File: config.mk
export PLATFORM = asap7
export DESIGN_NAME = fetch_controller_flat
export DESIGN_NICKNAME = d
export VERILOG_FILES = /design/src/rtl/fetch_controller_if.sv /design/src/rtl/fetch_controller.sv /design/src/flat_wrapper.sv
export SDC_FILE = /design/constraint.sdc
export NUM_CORES = 1
export LEC_CHECK = 0
export BUFFER_PORTS_ARGS = -buffer_cell BUFx2_ASAP7_75t_R
export CAP_MARGIN = 25
export CELL_PAD_IN_SITES_DETAIL_PLACEMENT = 0
export CELL_PAD_IN_SITES_GLOBAL_PLACEMENT = 1
export CORE_MARGIN = 0.75
export CORE_UTILIZATION = 40
export CORNER = TC
export DETAILED_ROUTE_END_ITERATION = 7
export GPL_TIMING_DRIVEN = 0
export PLACE_DENSITY_LB_ADDON = 0.25
export SLEW_MARGIN = 20
export SYNTH_ARGS = -nofsm -noshare
export SYNTH_HDL_FRONTEND = slang
export SYNTH_SLANG_ARGS = --single-unit
File: constraint.sdc
# times in ps, capacitances in fF
create_clock -name clk_i -period 360 [get_ports clk_i]
set_input_delay 18 -clock clk_i [delete_from_list [all_inputs] [get_ports clk_i]]
set_output_delay 18 -clock clk_i [all_outputs]
set_load 1 [all_outputs]
File: src/rtl/fetch_controller_if.sv
// Bundle of the fetch controller's memory-side and decode-side signals.
// The controller takes the master view; the memory/decode environment takes the slave view.
interface fetch_controller_if;
  logic        start;
  logic [31:0] mem_addr;
  logic [31:0] mem_inst;
  logic        redirect_valid;
  logic [31:0] redirect_target;
  logic [31:0] inst;
  logic [31:0] inst_pc;
  logic        inst_valid;
  logic        inst_ready;
  logic        halted;

  modport master (
    input  start, mem_inst, redirect_valid, redirect_target, inst_ready,
    output mem_addr, inst, inst_pc, inst_valid, halted
  );

  modport slave (
    output start, mem_inst, redirect_valid, redirect_target, inst_ready,
    input  mem_addr, inst, inst_pc, inst_valid, halted
  );
endinterface

File: src/rtl/fetch_controller.sv
// Instruction fetch controller: issues word addresses to a one-cycle-latency memory,
// buffers responses in an in-order FIFO for decode, and stops after a HALT opcode.
module fetch_controller #(
  parameter logic [31:0] BOOT_ADDR   = 32'd0,
  parameter int          MEM_WORDS   = 1024,
  parameter int          FIFO_DEPTH  = 4,
  parameter logic [7:0]  HALT_OPCODE = 8'h0F
) (
  input  logic               clk_i,
  input  logic               rst_i,
  fetch_controller_if.master bus
);

  localparam logic [31:0] PC_MASK  = 32'(MEM_WORDS - 1);
  localparam logic [31:0] BOOT_PC  = BOOT_ADDR & PC_MASK;
  localparam int          PTR_W    = (FIFO_DEPTH > 1) ? $clog2(FIFO_DEPTH) : 1;
  localparam int          CNT_W    = $clog2(FIFO_DEPTH + 1);
  localparam logic [PTR_W-1:0] LAST_PTR = PTR_W'(FIFO_DEPTH - 1);

  typedef enum logic [1:0] {S_IDLE, S_FETCH, S_DRAIN, S_HALTED} state_t;

  state_t           state_q, state_d;
  logic [31:0]      pc_q, pc_d;
  logic             inflight_q, inflight_d;
  logic [31:0]      inflight_pc_q, inflight_pc_d;
  logic [PTR_W-1:0] rd_ptr_q, rd_ptr_d;
  logic [PTR_W-1:0] wr_ptr_q, wr_ptr_d;
  logic [CNT_W-1:0] count_q, count_d;
  logic [31:0]      fifo_inst_q [FIFO_DEPTH];
  logic [31:0]      fifo_pc_q   [FIFO_DEPTH];

  logic active;
  logic issue;
  logic push;
  logic pop;
  logic flush;
  logic capture_halt;

  function automatic logic [PTR_W-1:0] ptr_inc(input logic [PTR_W-1:0] p);
    return (p == LAST_PTR) ? '0 : p + PTR_W'(1);
  endfunction

  always_comb begin
    state_d       = state_q;
    pc_d          = pc_q;
    inflight_d    = 1'b0;
    inflight_pc_d = inflight_pc_q;
    rd_ptr_d      = rd_ptr_q;
    wr_ptr_d      = wr_ptr_q;
    count_d       = count_q;
    issue         = 1'b0;
    push          = 1'b0;
    flush         = 1'b0;
    capture_halt  = 1'b0;
    active        = (state_q == S_FETCH) || (state_q == S_DRAIN);
    pop           = active && (count_q != '0) && bus.inst_ready;

    unique case (state_q)
      S_IDLE, S_HALTED: begin
        if (bus.start) begin
          state_d = S_FETCH;
          pc_d    = BOOT_PC;
        end
      end
      S_FETCH, S_DRAIN: begin
        if (bus.redirect_valid) begin
          // A pop in this cycle is still a completed transfer; everything else is dropped.
          flush   = 1'b1;
          pc_d    = bus.redirect_target & PC_MASK;
          state_d = S_FETCH;
        end else begin
          push         = inflight_q;
          capture_halt = push && (bus.mem_inst[31:24] == HALT_OPCODE);
          if (capture_halt) begin
            state_d = S_DRAIN;
          end else if ((state_q == S_FETCH) &&
                       ((int'(count_q) + int'(inflight_q)) < FIFO_DEPTH)) begin
            issue = 1'b1;
          end
          // Nothing is pushed while draining, so the last entry is the HALT word.
          if ((state_q == S_DRAIN) && pop && (count_q == CNT_W'(1))) begin
            state_d = S_HALTED;
          end
        end
      end
      default: state_d = S_IDLE;
    endcase

    if (issue) begin
      inflight_d    = 1'b1;
      inflight_pc_d = pc_q;
      pc_d          = (pc_q + 32'd1) & PC_MASK;
    end

    if (flush) begin
      rd_ptr_d = '0;
      wr_ptr_d = '0;
      count_d  = '0;
    end else begin
      if (pop)  rd_ptr_d = ptr_inc(rd_ptr_q);
      if (push) wr_ptr_d = ptr_inc(wr_ptr_q);
      count_d = count_q + CNT_W'(push) - CNT_W'(pop);
    end
  end

  always_ff @(posedge clk_i) begin
    if (rst_i) begin
      state_q       <= S_IDLE;
      pc_q          <= BOOT_PC;
      inflight_q    <= 1'b0;
      inflight_pc_q <= '0;
      rd_ptr_q      <= '0;
      wr_ptr_q      <= '0;
      count_q       <= '0;
      for (int i = 0; i < FIFO_DEPTH; i++) begin
        fifo_inst_q[i] <= '0;
        fifo_pc_q[i]   <= '0;
      end
    end else begin
      state_q       <= state_d;
      pc_q          <= pc_d;
      inflight_q    <= inflight_d;
      inflight_pc_q <= inflight_pc_d;
      rd_ptr_q      <= rd_ptr_d;
      wr_ptr_q      <= wr_ptr_d;
      count_q       <= count_d;
      for (int i = 0; i < FIFO_DEPTH; i++) begin
        if (push && (wr_ptr_q == PTR_W'(i))) begin
          fifo_inst_q[i] <= bus.mem_inst;
          fifo_pc_q[i]   <= inflight_pc_q;
        end
      end
    end
  end

  assign bus.mem_addr   = pc_q;
  assign bus.inst_valid = active && (count_q != '0);
  assign bus.inst       = bus.inst_valid ? fifo_inst_q[rd_ptr_q] : '0;
  assign bus.inst_pc    = bus.inst_valid ? fifo_pc_q[rd_ptr_q] : '0;
  assign bus.halted     = (state_q == S_HALTED);

endmodule

File: src/flat_wrapper.sv
// flat-port wrapper written by rule: the top's interface ports become plain ports
module fetch_controller_flat 
#(
  parameter logic [31:0] BOOT_ADDR   = 32'd0,
  parameter int          MEM_WORDS   = 1024,
  parameter int          FIFO_DEPTH  = 4,
  parameter logic [7:0]  HALT_OPCODE = 8'h0F
)
  (clk_i, rst_i, bus_start, bus_mem_inst, bus_redirect_valid, bus_redirect_target, bus_inst_ready, bus_mem_addr, bus_inst, bus_inst_pc, bus_inst_valid, bus_halted);
  fetch_controller_if bus_i ();
  input  logic clk_i;
  input  logic rst_i;
  input wire logic [$bits(bus_i.start)-1:0] bus_start;
  input wire logic [$bits(bus_i.mem_inst)-1:0] bus_mem_inst;
  input wire logic [$bits(bus_i.redirect_valid)-1:0] bus_redirect_valid;
  input wire logic [$bits(bus_i.redirect_target)-1:0] bus_redirect_target;
  input wire logic [$bits(bus_i.inst_ready)-1:0] bus_inst_ready;
  output wire logic [$bits(bus_i.mem_addr)-1:0] bus_mem_addr;
  output wire logic [$bits(bus_i.inst)-1:0] bus_inst;
  output wire logic [$bits(bus_i.inst_pc)-1:0] bus_inst_pc;
  output wire logic [$bits(bus_i.inst_valid)-1:0] bus_inst_valid;
  output wire logic [$bits(bus_i.halted)-1:0] bus_halted;
  assign bus_i.start = bus_start;
  assign bus_i.mem_inst = bus_mem_inst;
  assign bus_i.redirect_valid = bus_redirect_valid;
  assign bus_i.redirect_target = bus_redirect_target;
  assign bus_i.inst_ready = bus_inst_ready;
  assign bus_mem_addr = bus_i.mem_addr;
  assign bus_inst = bus_i.inst;
  assign bus_inst_pc = bus_i.inst_pc;
  assign bus_inst_valid = bus_i.inst_valid;
  assign bus_halted = bus_i.halted;
  fetch_controller #(.BOOT_ADDR(BOOT_ADDR), .MEM_WORDS(MEM_WORDS), .FIFO_DEPTH(FIFO_DEPTH), .HALT_OPCODE(HALT_OPCODE)) u_core (.clk_i(clk_i), .rst_i(rst_i), .bus(bus_i));
endmodule
## After elaboration in Yosys (flattened, before gate mapping)

Memory sizes are Yosys's and may differ from the RTL's. A register that Yosys moved wholly into a read port is not among the register bits.
Index checks and enable logic that the tools add are counted.
Widths: inputs -> output; s select.

| operators by class | value |
|---|---|
| reduce and logical (&&, ||, !) cells | 21 |
| bitwise operators | 8 |
| $lt $le $gt $ge | 1 |
| equal/unequal tests | 14 |
| muxes and demuxes | 48 |
| add/sub/neg operators | 6 |

Operators with widths:

| kind | count |
|---|---|
| $mux 32 | 12 |
| $pmux 32 s2 | 1 |
| $lt 32x4->1 const B | 1 |
| $mux 1 | 23 |
| $mux 2 | 10 |
| $add 10x1->10 const B | 1 |
| $eq 2x2->1 const B | 5 |
| $logic_and 1x1->1 | 10 |
| $mux 10 | 1 |
| $eq 8x4->1 const B | 1 |
| $or 1x1->1 | 8 |
| $reduce_or 2->1 | 4 |
| $ne 3x2->1 const B | 2 |
| $reduce_and 2->1 | 3 |
| $add 2x1->2 const B | 2 |
| $add 3x1->4 | 1 |
| $eq 2x1->1 const B | 2 |
| $logic_not 2->1 | 2 |
| $ne 2x2->1 const B | 2 |
| $ne 4x2->1 const B | 1 |
| $pmux 2 s2 | 1 |
| $add 3x1->3 | 1 |
| $eq 3x1->1 const B | 1 |
| $reduce_bool 3->1 | 1 |
| other kinds (2) | 2 |

| storage, ports and cells | value |
|---|---|
| memories | 2 |
| bits of input ports | 69 |
| register bits after elaboration | 74 |
| word-level logic and storage cells | 108 |
| output and inout bits | 98 |
| memory bits (writable) | 256 |

Memories:

| memory | depth | width | rd ports | clocked after memory_dff | write ports | line | source |
|---|---|---|---|---|---|---|---|
| u_core.fifo_inst_q | 4 | 32 | 1 | 1 | 4 | fetch_controller.sv:29 | `logic [31:0] fifo_inst_q [FIFO_DEPTH];` |
| u_core.fifo_pc_q | 4 | 32 | 1 | 1 | 4 | fetch_controller.sv:30 | `logic [31:0] fifo_pc_q [FIFO_DEPTH];` |

## Logic depth before layout (Yosys ltp)

Gate-level depths: netlist of run 1.

| depth | value |
|---|---|
| word-level depth | 9 |
| gate-level depth with buffers | 9 |
| depth with buffers taken out | 8 |

## Worst setup path after synthesis of run 1

Ideal clock, no wire load.

| timing path | value |
|---|---|
| path type | reg-to-reg |
| from | register u_core.state_q[0] |
| to | register u_core.count_q[2] |
| cell stages (with the launch flop) | 9 |
| buffers on the path | 0 |
| setup slack | 22.1 ps |
| data arrival time | 319.8 ps |
| library setup time | 18.0 ps |
| clock period less this slack | 337.9 ps |
| data required time | 342.0 ps |
| cell sequence | DFFHQNx1 > XNOR2x1 > OR3x1 > XNOR2x2 > NOR2x1 > FAx1 > XNOR2x2 > XNOR2x2 > AND2x2 |

| between the ends | value |
|---|---|
| word-level cells in the longest chain between the ends | 5 |
| elaborated cells between the ends (all ways) | 11 |
| those cells by class | 2 x add/sub; 2 x eq/ne; 2 x mux; 5 x reduce/logical |

RTL lines:

| item | line | source |
|---|---|---|
| start: declaration | fetch_controller.sv:22 | `state_t state_q, state_d;` |
| start signal: assignment | fetch_controller.sv:120 | `state_q <= state_d;` |
| $eq 2x2->1 / $eq 2x1->1 (equally long branches) | fetch_controller.sv:55, fetch_controller.sv:58 |  |
| $reduce_or 2->1 / $logic_or 1x1->1 (equally long branches) | fetch_controller.sv:58, fetch_controller.sv:55 |  |
| $mux 1 / $logic_and 1x1->1 (equally long branches) | fetch_controller.sv:58, fetch_controller.sv:56 |  |
| $add 3x1->3 / $logic_and 1x1->1 (equally long branches) | fetch_controller.sv:102, fetch_controller.sv:56 |  |
| $sub 3x1->3 | fetch_controller.sv:102 | `count_d = count_q + CNT_W'(push) - CNT_W'(pop);` |
| end signal: assignment | fetch_controller.sv:126 | `count_q <= count_d;` |
| end: declaration | fetch_controller.sv:28 | `logic [CNT_W-1:0] count_q, count_d;` |

Parallel ways exist; a longest one is shown, timed or not.
A chain may end at the register's enable or synchronous reset.

==> results of run 1 <==
[synthesized netlist by cell type, types with 3 or more instances]
master / count
XOR2x2_ASAP7_75t_R: 3
BUFx3_ASAP7_75t_R: 17
AO21x1_ASAP7_75t_R: 88
AO32x1_ASAP7_75t_R: 3
BUFx2_ASAP7_75t_R: 108
AND2x2_ASAP7_75t_R: 9
OR3x1_ASAP7_75t_R: 38
DFFHQNx1_ASAP7_75t_R: 200
OA211x2_ASAP7_75t_R: 136
AOI221x1_ASAP7_75t_R: 5
AOI21x1_ASAP7_75t_R: 5
BUFx6f_ASAP7_75t_R: 12
INVx1_ASAP7_75t_R: 123
OR2x2_ASAP7_75t_R: 5
AND3x1_ASAP7_75t_R: 48
OAI21x1_ASAP7_75t_R: 56
XNOR2x2_ASAP7_75t_R: 4
NOR2x1_ASAP7_75t_R: 9
OA21x2_ASAP7_75t_R: 111
NAND2x1_ASAP7_75t_R: 144
[path summary, 6_finish.rpt]
check,from,endpoint,cells past startpoint
worst min-delay path,bus_inst_ready,u_core.rd_ptr_q[1],5
worst max register to register,u_core.state_q[1],u_core.fifo_inst_q[2][14],9
worst max-delay path,u_core.state_q[1],u_core.fifo_inst_q[2][14],9
worst min register to register,u_core.inflight_pc_q[5],u_core.fifo_pc_q[3][5],1
[critical path: stages (launching register included)]
cell	delay, ps
DFFHQNx1_ASAP7_75t_R	54
BUFx6f_ASAP7_75t_R	24
XNOR2x1_ASAP7_75t_R	30
BUFx3_ASAP7_75t_R	31
OR4x1_ASAP7_75t_R	50
OR3x1_ASAP7_75t_R	50
BUFx3_ASAP7_75t_R	36
AND3x1_ASAP7_75t_R	23
AO21x1_ASAP7_75t_R	21
BUFx2_ASAP7_75t_R	18
[timing repair]
item	CTS	global route
hold endpoints to repair	146	0
pin swaps	2	0
resized for setup	10	10
hold buffers	162	0
setup endpoints to repair	43	68
setup buffers	1	1
[through the flow]
stage	instance area [sq um]	worst slack (ps)	utilization (%)	hold WS [ps]	total power, mW
after global routing	175	0.0684	49.0	1.19	1.46
after CTS	175	2.07	48.9	1.37	1.43
final	175	7.67	49.0	4.37	1.43
after detailed placement	157	0.655	43.9	42.6	0.865
after floorplan	146	22.1	-	24.1	0.826
after global placement	157	4.93	43.9	42.5	0.864
[cells by family (layout without fill, tap and decap cells)]
logic type / after synthesis / in the layout / synth area share [%]
compound gates: 408 / 408 / 30.6
xor+xnor: 8 / 8 / 0.901
fa+ha+maj: 1 / 1 / 0.142
buf+inv: 260 / 556 / 11.5
flops: 200 / 200 / 40.5
other cells: 1 / 44 / 0.0304
simple gates: 264 / 264 / 16.4
[power by group]
part           internal [mW]  switching (mW)
registers              0.680          0.0157
logic                 0.0831          0.0885
clock network          0.311           0.248
total                   1.07           0.353
[flip-flops by register name, indices dropped and copies added (netlist names), named ones only]
name,flops
u_core.fifo_inst_q,128
u_core.rd_ptr_q,2
u_core.state_q,2
u_core.inflight_q,1
u_core.fifo_pc_q,40
u_core.bus.mem_addr,10
u_core.wr_ptr_q,2
u_core.count_q,3
u_core.inflight_pc_q,10
[final cells by class]
class	instances	area (sq um)
Fill cell	1999	183
Multi-Input combinational cell	681	69.2
Sequential cell	200	58.3
Timing Repair Buffer	264	19.3
Buffer	137	11.5
Inverter	123	5.38
Clock buffer	25	5.22
Tap cell	140	4.08
Tie cell	44	1.92
Clock inverter	7	0.583
[metal layers]
metal	wire (um)	up-vias	track usage (%)	part of all wire, %
M2	1470	6120	24.6	42
M7	0	-	0	0
M1	-	4458	-	-
M5	68	0	2.05	2.0
M4	244	92	2.14	7.0
M6	0	0	0	0
M3	1690	554	20.8	49
==> flow_summary.ini, run 1 <==
[run_status]
outcome = finished, final reports clean

[sta]
post-route-min-period_ps = 352
post-route-period-util_pct = 97.9
setup-violations-final = 0
worst_clock_skew_ps = 6.45
max-slew-margin-rel_pct = 65.5
slew_worst_pin_ps = 110
timing_max_transition_violations_final = 0
finalSetupTns_ps = 0
unrepaired_setup_endpoints_after_global_routing = false
fmax_mhz = 2840
hold_violations_final = 0

[critical_path]
r2r_setup_slack_ps = 8
timing_worst_setup_path_type = reg2reg
crit_required_ps = 440
startpoint_type = flip-flop
highest_fanout_seen_on_the_critical_path = 10
worst_ep_arrival_time_ps = 433
worst_setup_path_end_kind = flip-flop

[worst_hold_path]
hold_path_class = in2reg

[synthesis]
syn-instance-count = 1142
synth.largest_area_cell = DFFHQNx1_ASAP7_75t_R
synthesis.area_sq_um = 144
synth.top_cells.by_area = DFFHQNx1_ASAP7_75t_R 41%, OA211x2_ASAP7_75t_R 11%, NAND2x1_ASAP7_75t_R 8.7%, OA21x2_ASAP7_75t_R 7.9%, BUFx2_ASAP7_75t_R 5.5%
dominantRegCellSynth = DFFHQNx1_ASAP7_75t_R
netlist.area_leader.share_pct = 40.5
yosys.cell_types.count = 33
synth_area_per_cell_sq_um = 0.126
synth.ff_latch_count = 200
synth_async_sr_flop_share_pct = 0
synth_warnings = 1
yosysSeqAreaShare_pct = 40.5

[floorplan]
rows = 70
start_util_pct = 40.2
ioPinCount = 167
die_h_um = 20.5
die_area_sq_um = 419
die-width_um = 20.5
core_region_area_sq_um = 358

[pwr]
ratio_of_total_power_to_cell_area_mw_per_mm2 = 8130
maximum_vdd_drop_mv = 2.98
leakage_power_nw = 190

[global_route]
global_route_wire_length_before_repair_um = 5350
vias_in_the_first_global_route = 10300
grt_start_max_net_pins = 17
grt.overflow.total = 0
grt_use_total_pct = 10.2

[detailed_routing]
drtAntennaViolNets = 0
postRouteWirelength_um = 3470
via_per_inst = 6.92
drt_drc_violations_left = 0
drt_first_pass_iters = 6
drt_first_iter_violations = 215
avgRoutedWirePerCell_um = 2.14
via_count = 11200

[layout]
fraction_of_layout_instances_using_a_drive_strength_above_1_pct = 47.9
design.final.nets = 1538
layout_commonest_cell = BUFx2_ASAP7_75t_R
stdcell_count = 1621
antenna_cells_inserted = 0
layout.cells.most_common_list = 365 x BUFx2_ASAP7_75t_R, 199 x DFFHQNx1_ASAP7_75t_R, 144 x NAND2x1_ASAP7_75t_R, 136 x OA211x2_ASAP7_75t_R, 123 x INVx1_ASAP7_75t_R
layout_overhead_on_the_synthesized_area_pct = 21.9

[place]
io_buffer_count = 100
dp_hpwl_um = 2400
numPlacedInstances = 1425
finalWeightedCongestion = 0.552

[clocking]
tritoncts = built
cts.sink_count = 200
number_of_buffers_created_by_cts = 17
htree_levels = 4
cts.path.max_buffers = 2
insertion_delay_of_the_later_clocked_pin_in_the_worst_skew_pair_ps = 88
ctsRootBufferMaster = BUFx4_ASAP7_75t_R
clock_input_transition_at_the_sequential_cells_of_the_worst_setup_and_hold_paths_ps = 18

[job]
max-cap-violations = 0
No activity file was read; power rests on OpenSTA's default activity.
==> run 2: changes to the inputs <==
--- a/config.mk
+++ b/config.mk
@@ -13,7 +13,6 @@
 export CORE_UTILIZATION = 40
 export CORNER = TC
 export DETAILED_ROUTE_END_ITERATION = 7
-export GPL_TIMING_DRIVEN = 0
 export PLACE_DENSITY_LB_ADDON = 0.25
 export SLEW_MARGIN = 20
 export SYNTH_ARGS = -nofsm -noshare
==> run 2 against run 1 <==
Non-clock buffer count fell by 101; routed wire length fell by 9.2%; flip-flop and latch count did not move; critical endpoint is now bus_inst[3]; highest routed layer unchanged; largest power group unchanged.
==> flow_summary.ini, run 2 (synthesis results as in run 1) <==
[critical_path]
worst-path-buf-inv = 2
timing_worst_setup_path_type = reg2out
highest_fanout_seen_on_the_critical_path = 43
startpoint_type = flip-flop
worst_path_dominant_cell_family = flip-flops
worst_ep_arrival_time_ps = 325
timing.critical_path.cells = XNOR2x1, NOR2x1, BUFx10, OA21x2, BUFx2
ff2ff_path_depth = 6
slowest_stage = DFFHQNx1_ASAP7_75t_R
worst_setup_path_end_kind = output port
crit_required_ps = 342
critical-path-max-stage-delay_ps = 69
path_depth = 5

[pwr]
ratio_of_total_power_to_cell_area_mw_per_mm2 = 8350
post-layout-total-power_mw = 1.40
leakage_power_nw = 177
maximum_vdd_drop_mv = 3.66

[sta]
timing_max_transition_violations_final = 0
setup-violations-final = 0
finalWorstSetupSlack_ps = 17.3
post-route-min-period_ps = 343
fmax_mhz = 2920
unrepaired_setup_endpoints_after_global_routing = false
worst_clock_skew_ps = 6.93
finalSetupTns_ps = 0
slew_worst_pin_ps = 166
hold_violations_final = 0
max-slew-margin-rel_pct = 48.0
post-route-period-util_pct = 95.2

[global_route]
grt_start_max_net_pins = 100
grt_use_total_pct = 9.18
grt.overflow.total = 0
global_route_wire_length_before_repair_um = 4870
vias_in_the_first_global_route = 9796

[floorplan]
rows = 70
core_region_area_sq_um = 358
die-width_um = 20.5
die_h_um = 20.5
start_util_pct = 40.2
ioPinCount = 167
die_area_sq_um = 419

[detailed_routing]
postRouteWirelength_um = 3150
via_count = 10700
m2_length_um = 1360
drt_drc_violations_left = 0
drtAntennaViolNets = 0
route.m3.wl_um = 1510
drt_first_pass_iters = 4
m4_routed_wl_um = 217
drt_first_iter_violations = 263
via_per_inst = 7.05
avgRoutedWirePerCell_um = 2.08

[place]
place_ws_ps = 34.5
io_buffer_count = 100
finalWeightedCongestion = 0.528
dp_hpwl_um = 1840

[clocking]
htree_levels = 4
tritoncts = built
cts.sink_count = 200
clock_input_transition_at_the_sequential_cells_of_the_worst_setup_and_hold_paths_ps = 19
cts.path.max_buffers = 2
ctsRootBufferMaster = BUFx4_ASAP7_75t_R
insertion_delay_of_the_later_clocked_pin_in_the_worst_skew_pair_ps = 88
number_of_buffers_created_by_cts = 17

[layout]
antenna_cells_inserted = 0
layout.cells.most_common_list = 263 x BUFx2_ASAP7_75t_R, 199 x DFFHQNx1_ASAP7_75t_R, 144 x NAND2x1_ASAP7_75t_R, 136 x OA211x2_ASAP7_75t_R, 122 x INVx1_ASAP7_75t_R
fraction_of_layout_instances_using_a_drive_strength_above_1_pct = 43.9
layout_commonest_cell = BUFx2_ASAP7_75t_R
largest-register = u_core.fifo_inst_q
layout_overhead_on_the_synthesized_area_pct = 16.6
reg_top3 = u_core.fifo_inst_q (128), u_core.fifo_pc_q (40)
design.final.nets = 1437
largest_reg_flops = 128

[worst_hold_path]
hold_path_class = in2reg
worstHoldPathCells = 5

[job]
max-cap-violations = 0

[run_status]
outcome = finished, final reports clean
run 2: changes by cell type in the layout (fill, tap and decap cells not counted), sizes merged:
cell,change
INV,-1
BUF,-102
run 2: cell type report:
cell class                 count  area, sq um
fill                        1954          190
multi-input combinational    681         69.1
sequential                   200         58.3
timing repair buffer         300         23.3
inverter                     123         5.41
clock buffer                  24         5.06
tap                          140         4.08
tie                           44         1.92
clock inverter                 6        0.598
run 2: final timing paths:
kind / from / endpoint / slack [ps]
worst max-delay path: u_core.state_q[0] / bus_inst[3] / 17
worst min-delay path: bus_redirect_target[5] / u_core.bus.mem_addr[5] / 6
worst max register to register: u_core.inflight_q / u_core.bus.mem_addr[6] / 20
worst min register to register: u_core.inflight_pc_q[4] / u_core.fifo_pc_q[0][4] / 52
run 2: metal layers:
metal  global-route usage [%]  share of wire [%]  vias up
M5                       2.02                2.1        0
M7                          0                  0        -
M3                       18.3                 48      481
M6                          0                  0        0
M2                       22.4                 43     5879
M1                          -                  -     4254
M4                       1.98                6.9       88
run 2: stage by stage:
step	utilization [%]	std cells	area (sq um)	hold slack, ps
floorplan	-	1185	146	24.1
global placement	41.9	1324	150	42.6
detailed placement	41.9	1324	150	43.0
CTS	46.8	1516	168	0.777
global route	46.9	1518	168	2.04
finish	46.9	1518	168	6.47
run 2: report_power, final:
group	switching, mW	internal [mW]
clock	0.247	0.302
combinational	0.0814	0.0737
sequential	0.0172	0.680
total	0.346	1.06
run 2: what timing repair did:
item,4_1_cts,5_1_grt
gates resized for setup,4,2
hold buffers,160,1
cloned,0,0
setup buffers,2,1
endpoints found under the hold margin,141,1
endpoints found under the setup margin,42,20
run 2: tightest hold or removal path, stage by stage:
cell and delay [ps]:
BUFx2_ASAP7_75t_R 13, BUFx2_ASAP7_75t_R 16, NAND2x1_ASAP7_75t_R 10, AOI21x1_ASAP7_75t_R 11
OA211x2_ASAP7_75t_R 23
==> run 3: changes to the inputs <==
--- a/config.mk
+++ b/config.mk
@@ -5,12 +5,13 @@
 export SDC_FILE = /design/constraint.sdc
 export NUM_CORES = 1
 export LEC_CHECK = 0
+export ABC_AREA = 1
 export BUFFER_PORTS_ARGS = -buffer_cell BUFx2_ASAP7_75t_R
 export CAP_MARGIN = 25
 export CELL_PAD_IN_SITES_DETAIL_PLACEMENT = 0
 export CELL_PAD_IN_SITES_GLOBAL_PLACEMENT = 1
 export CORE_MARGIN = 0.75
-export CORE_UTILIZATION = 40
+export CORE_UTILIZATION = 35
 export CORNER = TC
 export DETAILED_ROUTE_END_ITERATION = 7
 export PLACE_DENSITY_LB_ADDON = 0.25
==> run 3 against run 2 <==
Maximum frequency shrank 0.26%; die area up 15%; area after synthesis up 1.8%; largest cell class unchanged; register-to-register slack better by 15 ps; largest power group unchanged; setup slack worse by 0.89 ps; routed wire length is 2.5% higher; highest routed layer unchanged.
==> flow_summary.ini, run 3 <==
[run_status]
outcome = finished, final reports clean

[critical_path]
worst_setup_path_end_kind = output port
worst_path_dominant_cell_family = buffers and inverters
critical-path-max-stage-delay_ps = 68
crit_required_ps = 342
critical-path-top-cell-by-count = AO21x1_ASAP7_75t_R
worst-path-buf-inv = 2
startpoint_type = flip-flop
worst_ep_arrival_time_ps = 326
highest_fanout_seen_on_the_critical_path = 84
timing.critical_path.cells = BUFx6f, AO21x1, AO21x1, AOI21x1, BUFx2
timing_worst_setup_path_type = reg2out
slowest_stage = DFFHQNx2_ASAP7_75t_R

[sta]
hold_violations_final = 0
fmax_mhz = 2910
finalSetupTns_ps = 0
slew_worst_pin_ps = 127
post-route-min-period_ps = 344
finalWorstSetupSlack_ps = 16.4
worst_clock_skew_ps = 6.83
setup-violations-final = 0
timing_max_transition_violations_final = 0
max-slew-margin-rel_pct = 60.3
post-route-period-util_pct = 95.4
unrepaired_setup_endpoints_after_global_routing = false

[synthesis]
yosys.cell_count.top_type = AO21x1_ASAP7_75t_R
simple_gate_portion_of_the_synthesized_area_pct = 16.7
synthesis.area_sq_um = 147
synth.ff_latch_count = 200
synth_async_sr_flop_share_pct = 0
synth-compound-area-share_pct = 28.5
synth.largest_area_cell = DFFHQNx1_ASAP7_75t_R
fraction_of_the_mapped_netlist_area_in_adder_cells_pct = 0.139
yosysSeqAreaShare_pct = 39.8
synth.top_cells.by_area = DFFHQNx1_ASAP7_75t_R 40%, AO21x1_ASAP7_75t_R 19%, NOR2x1_ASAP7_75t_R 12%, INVx1_ASAP7_75t_R 6.7%, AOI21x1_ASAP7_75t_R 5.5%
largest_family_of_logic_cells_by_synthesized_area = compound AO/OA/AOI/OAI gates
synth_area_per_cell_sq_um = 0.116
netlist.area_leader.share_pct = 39.8
syn-instance-count = 1263
parity_gate_share_of_the_synthesized_area_counting_xor_and_xnor_cells_pct = 0.885
synth_warnings = 1
yosys.cell_types.count = 29
synth_commonest_cells = 313 x AO21x1_ASAP7_75t_R, 225 x INVx1_ASAP7_75t_R, 200 x DFFHQNx1_ASAP7_75t_R
dominantRegCellSynth = DFFHQNx1_ASAP7_75t_R

[detailed_routing]
via_count = 10200
m2_length_um = 1460
drtAntennaViolNets = 0
postRouteWirelength_um = 3230
drt_drc_violations_left = 0
drt_first_pass_iters = 3
routed.top_layer = M5
drt_first_iter_violations = 138
avgRoutedWirePerCell_um = 2.03
m4_routed_wl_um = 201
route.m3.wl_um = 1500
via_per_inst = 6.40

[clocking]
insertion_delay_of_the_later_clocked_pin_in_the_worst_skew_pair_ps = 88
cts.path.max_buffers = 2
tritoncts = built
number_of_buffers_created_by_cts = 17
ctsRootBufferMaster = BUFx4_ASAP7_75t_R
htree_levels = 4
cts.sink_count = 200
clock_input_transition_at_the_sequential_cells_of_the_worst_setup_and_hold_paths_ps = 19

[worst_hold_path]
hold_path_class = in2reg

[layout]
largest_reg_flops = 128
fillcell_total = 2236
register_area_sq_um = 58.4
largest-register = u_core.fifo_inst_q
reg_top3 = u_core.fifo_inst_q (128), u_core.fifo_pc_q (40)
footprint_of_the_multi_input_gates_sq_um = 67.8
layout_commonest_cell = AO21x1_ASAP7_75t_R
layout_overhead_on_the_synthesized_area_pct = 13.4
design.final.nets = 1496
layout.cells.most_common_list = 313 x AO21x1_ASAP7_75t_R, 222 x INVx1_ASAP7_75t_R, 197 x NOR2x1_ASAP7_75t_R, 196 x DFFHQNx1_ASAP7_75t_R, 189 x BUFx2_ASAP7_75t_R
antenna_cells_inserted = 0
fraction_of_layout_instances_using_a_drive_strength_above_1_pct = 24.0

[floorplan]
rows = 75
die_h_um = 22.0
die_area_sq_um = 483
die-width_um = 22.0
core_region_area_sq_um = 413
start_util_pct = 35.5
ioPinCount = 167

[place]
io_buffer_count = 100
finalWeightedCongestion = 0.526
place_ws_ps = 30.8
dp_hpwl_um = 1970

[global_route]
grt_use_total_pct = 8.27
vias_in_the_first_global_route = 9751
global_route_wire_length_before_repair_um = 5030
grt_start_max_net_pins = 85
grt.overflow.total = 0

[pwr]
maximum_vdd_drop_mv = 3.85
ratio_of_total_power_to_cell_area_mw_per_mm2 = 8580
leakage_power_nw = 159

[job]
max-cap-violations = 0
run 3: cell types whose count changed in the layout (fill, tap and decap cells not counted), moves of 37 or more:
| cell | delta |
|---|---|
| OAI21x1_ASAP7_75t_R | -46 |
| AO21x2_ASAP7_75t_R | +40 |
| AO21x1_ASAP7_75t_R | +225 |
| NAND2x1_ASAP7_75t_R | -123 |
| AND3x1_ASAP7_75t_R | -42 |
| BUFx2_ASAP7_75t_R | -74 |
| INVx1_ASAP7_75t_R | +100 |
| OR3x1_ASAP7_75t_R | -37 |
| NOR2x1_ASAP7_75t_R | +188 |
| AOI21x1_ASAP7_75t_R | +64 |
| OA211x2_ASAP7_75t_R | -136 |
| OA21x2_ASAP7_75t_R | -103 |
run 3: worst register-to-register path, stage by stage, from the launching register on:
cell and delay, ps:
DFFHQNx2_ASAP7_75t_R 63, XOR2x2_ASAP7_75t_R 39, BUFx3_ASAP7_75t_R 23, BUFx3_ASAP7_75t_R 31, OR2x2_ASAP7_75t_R 36, NAND2x2_ASAP7_75t_R 19
NAND2x1_ASAP7_75t_R 42, OAI21x1_ASAP7_75t_R 21, AOI21x1_ASAP7_75t_R 16, BUFx2_ASAP7_75t_R 19
run 3: cell families after synthesis:
group | after synthesis
AOI/OAI and AO/OA | 442
buffers and inverters | 351
and+or+nand+nor | 260
DFF | 200
xor gates and xnor gates | 8
adders and majority gates | 1
other | 1
run 3: through the flow:
step	hold slack, ps	instance area (sq um)	total power, mW	util (%)	std cells
floorplan	38.3	149	0.858	-	1306
global placement	53.7	153	0.882	37.1	1461
detailed placement	53.5	153	0.882	37.1	1461
CTS	0.283	166	1.44	40.1	1585
global route	0.240	166	1.46	40.2	1589
finish	5.06	166	1.43	40.2	1589
run 3: cell type report:
class                           count  share of cell area [%]
Clock inverter                      6                   0.325
Timing Repair Buffer              226                    10.8
Multi-Input combinational cell    711                    40.8
Tap cell                          150                    2.63
Inverter                          226                    6.00
Sequential cell                   200                    35.1
Clock buffer                       26                    3.12
Tie cell                           44                    1.16
run 3: power by group:
part	leakage, nW	total [mW]	internal (mW)	switching, mW
clock network	8.33	0.551	0.304	0.247
logic	106	0.179	0.0738	0.105
registers	44.0	0.697	0.679	0.0175
run 3: final timing paths:
kind	cells after the start	from	endpoint	slack (ps)
max reg2reg	9	u_core.state_q[1]	u_core.bus.mem_addr[7]	36
min	5	bus_inst_ready	u_core.count_q[0]	5
max	5	flip-flop	bus_inst[7]	16
min reg2reg	1	u_core.rd_ptr_q[1]	flip-flop	58
run 3: what timing repair did:
item | 4_1_cts | 5_1_grt
cloned | 0 | 0
hold buffers | 88 | 2
endpoints found under the setup margin | 42 | 31
hold endpoints to repair | 155 | 4
pin swaps | 1 | 0
setup buffers | 4 | 2
resized for setup | 3 | 4
run 3: routing by layer:
metal,up-vias,GRT usage [%]
M1,4191,-
M2,5501,20.4
M3,400,16.2
M4,81,2.07
M5,0,1.57
M6,0,0
M7,-,0
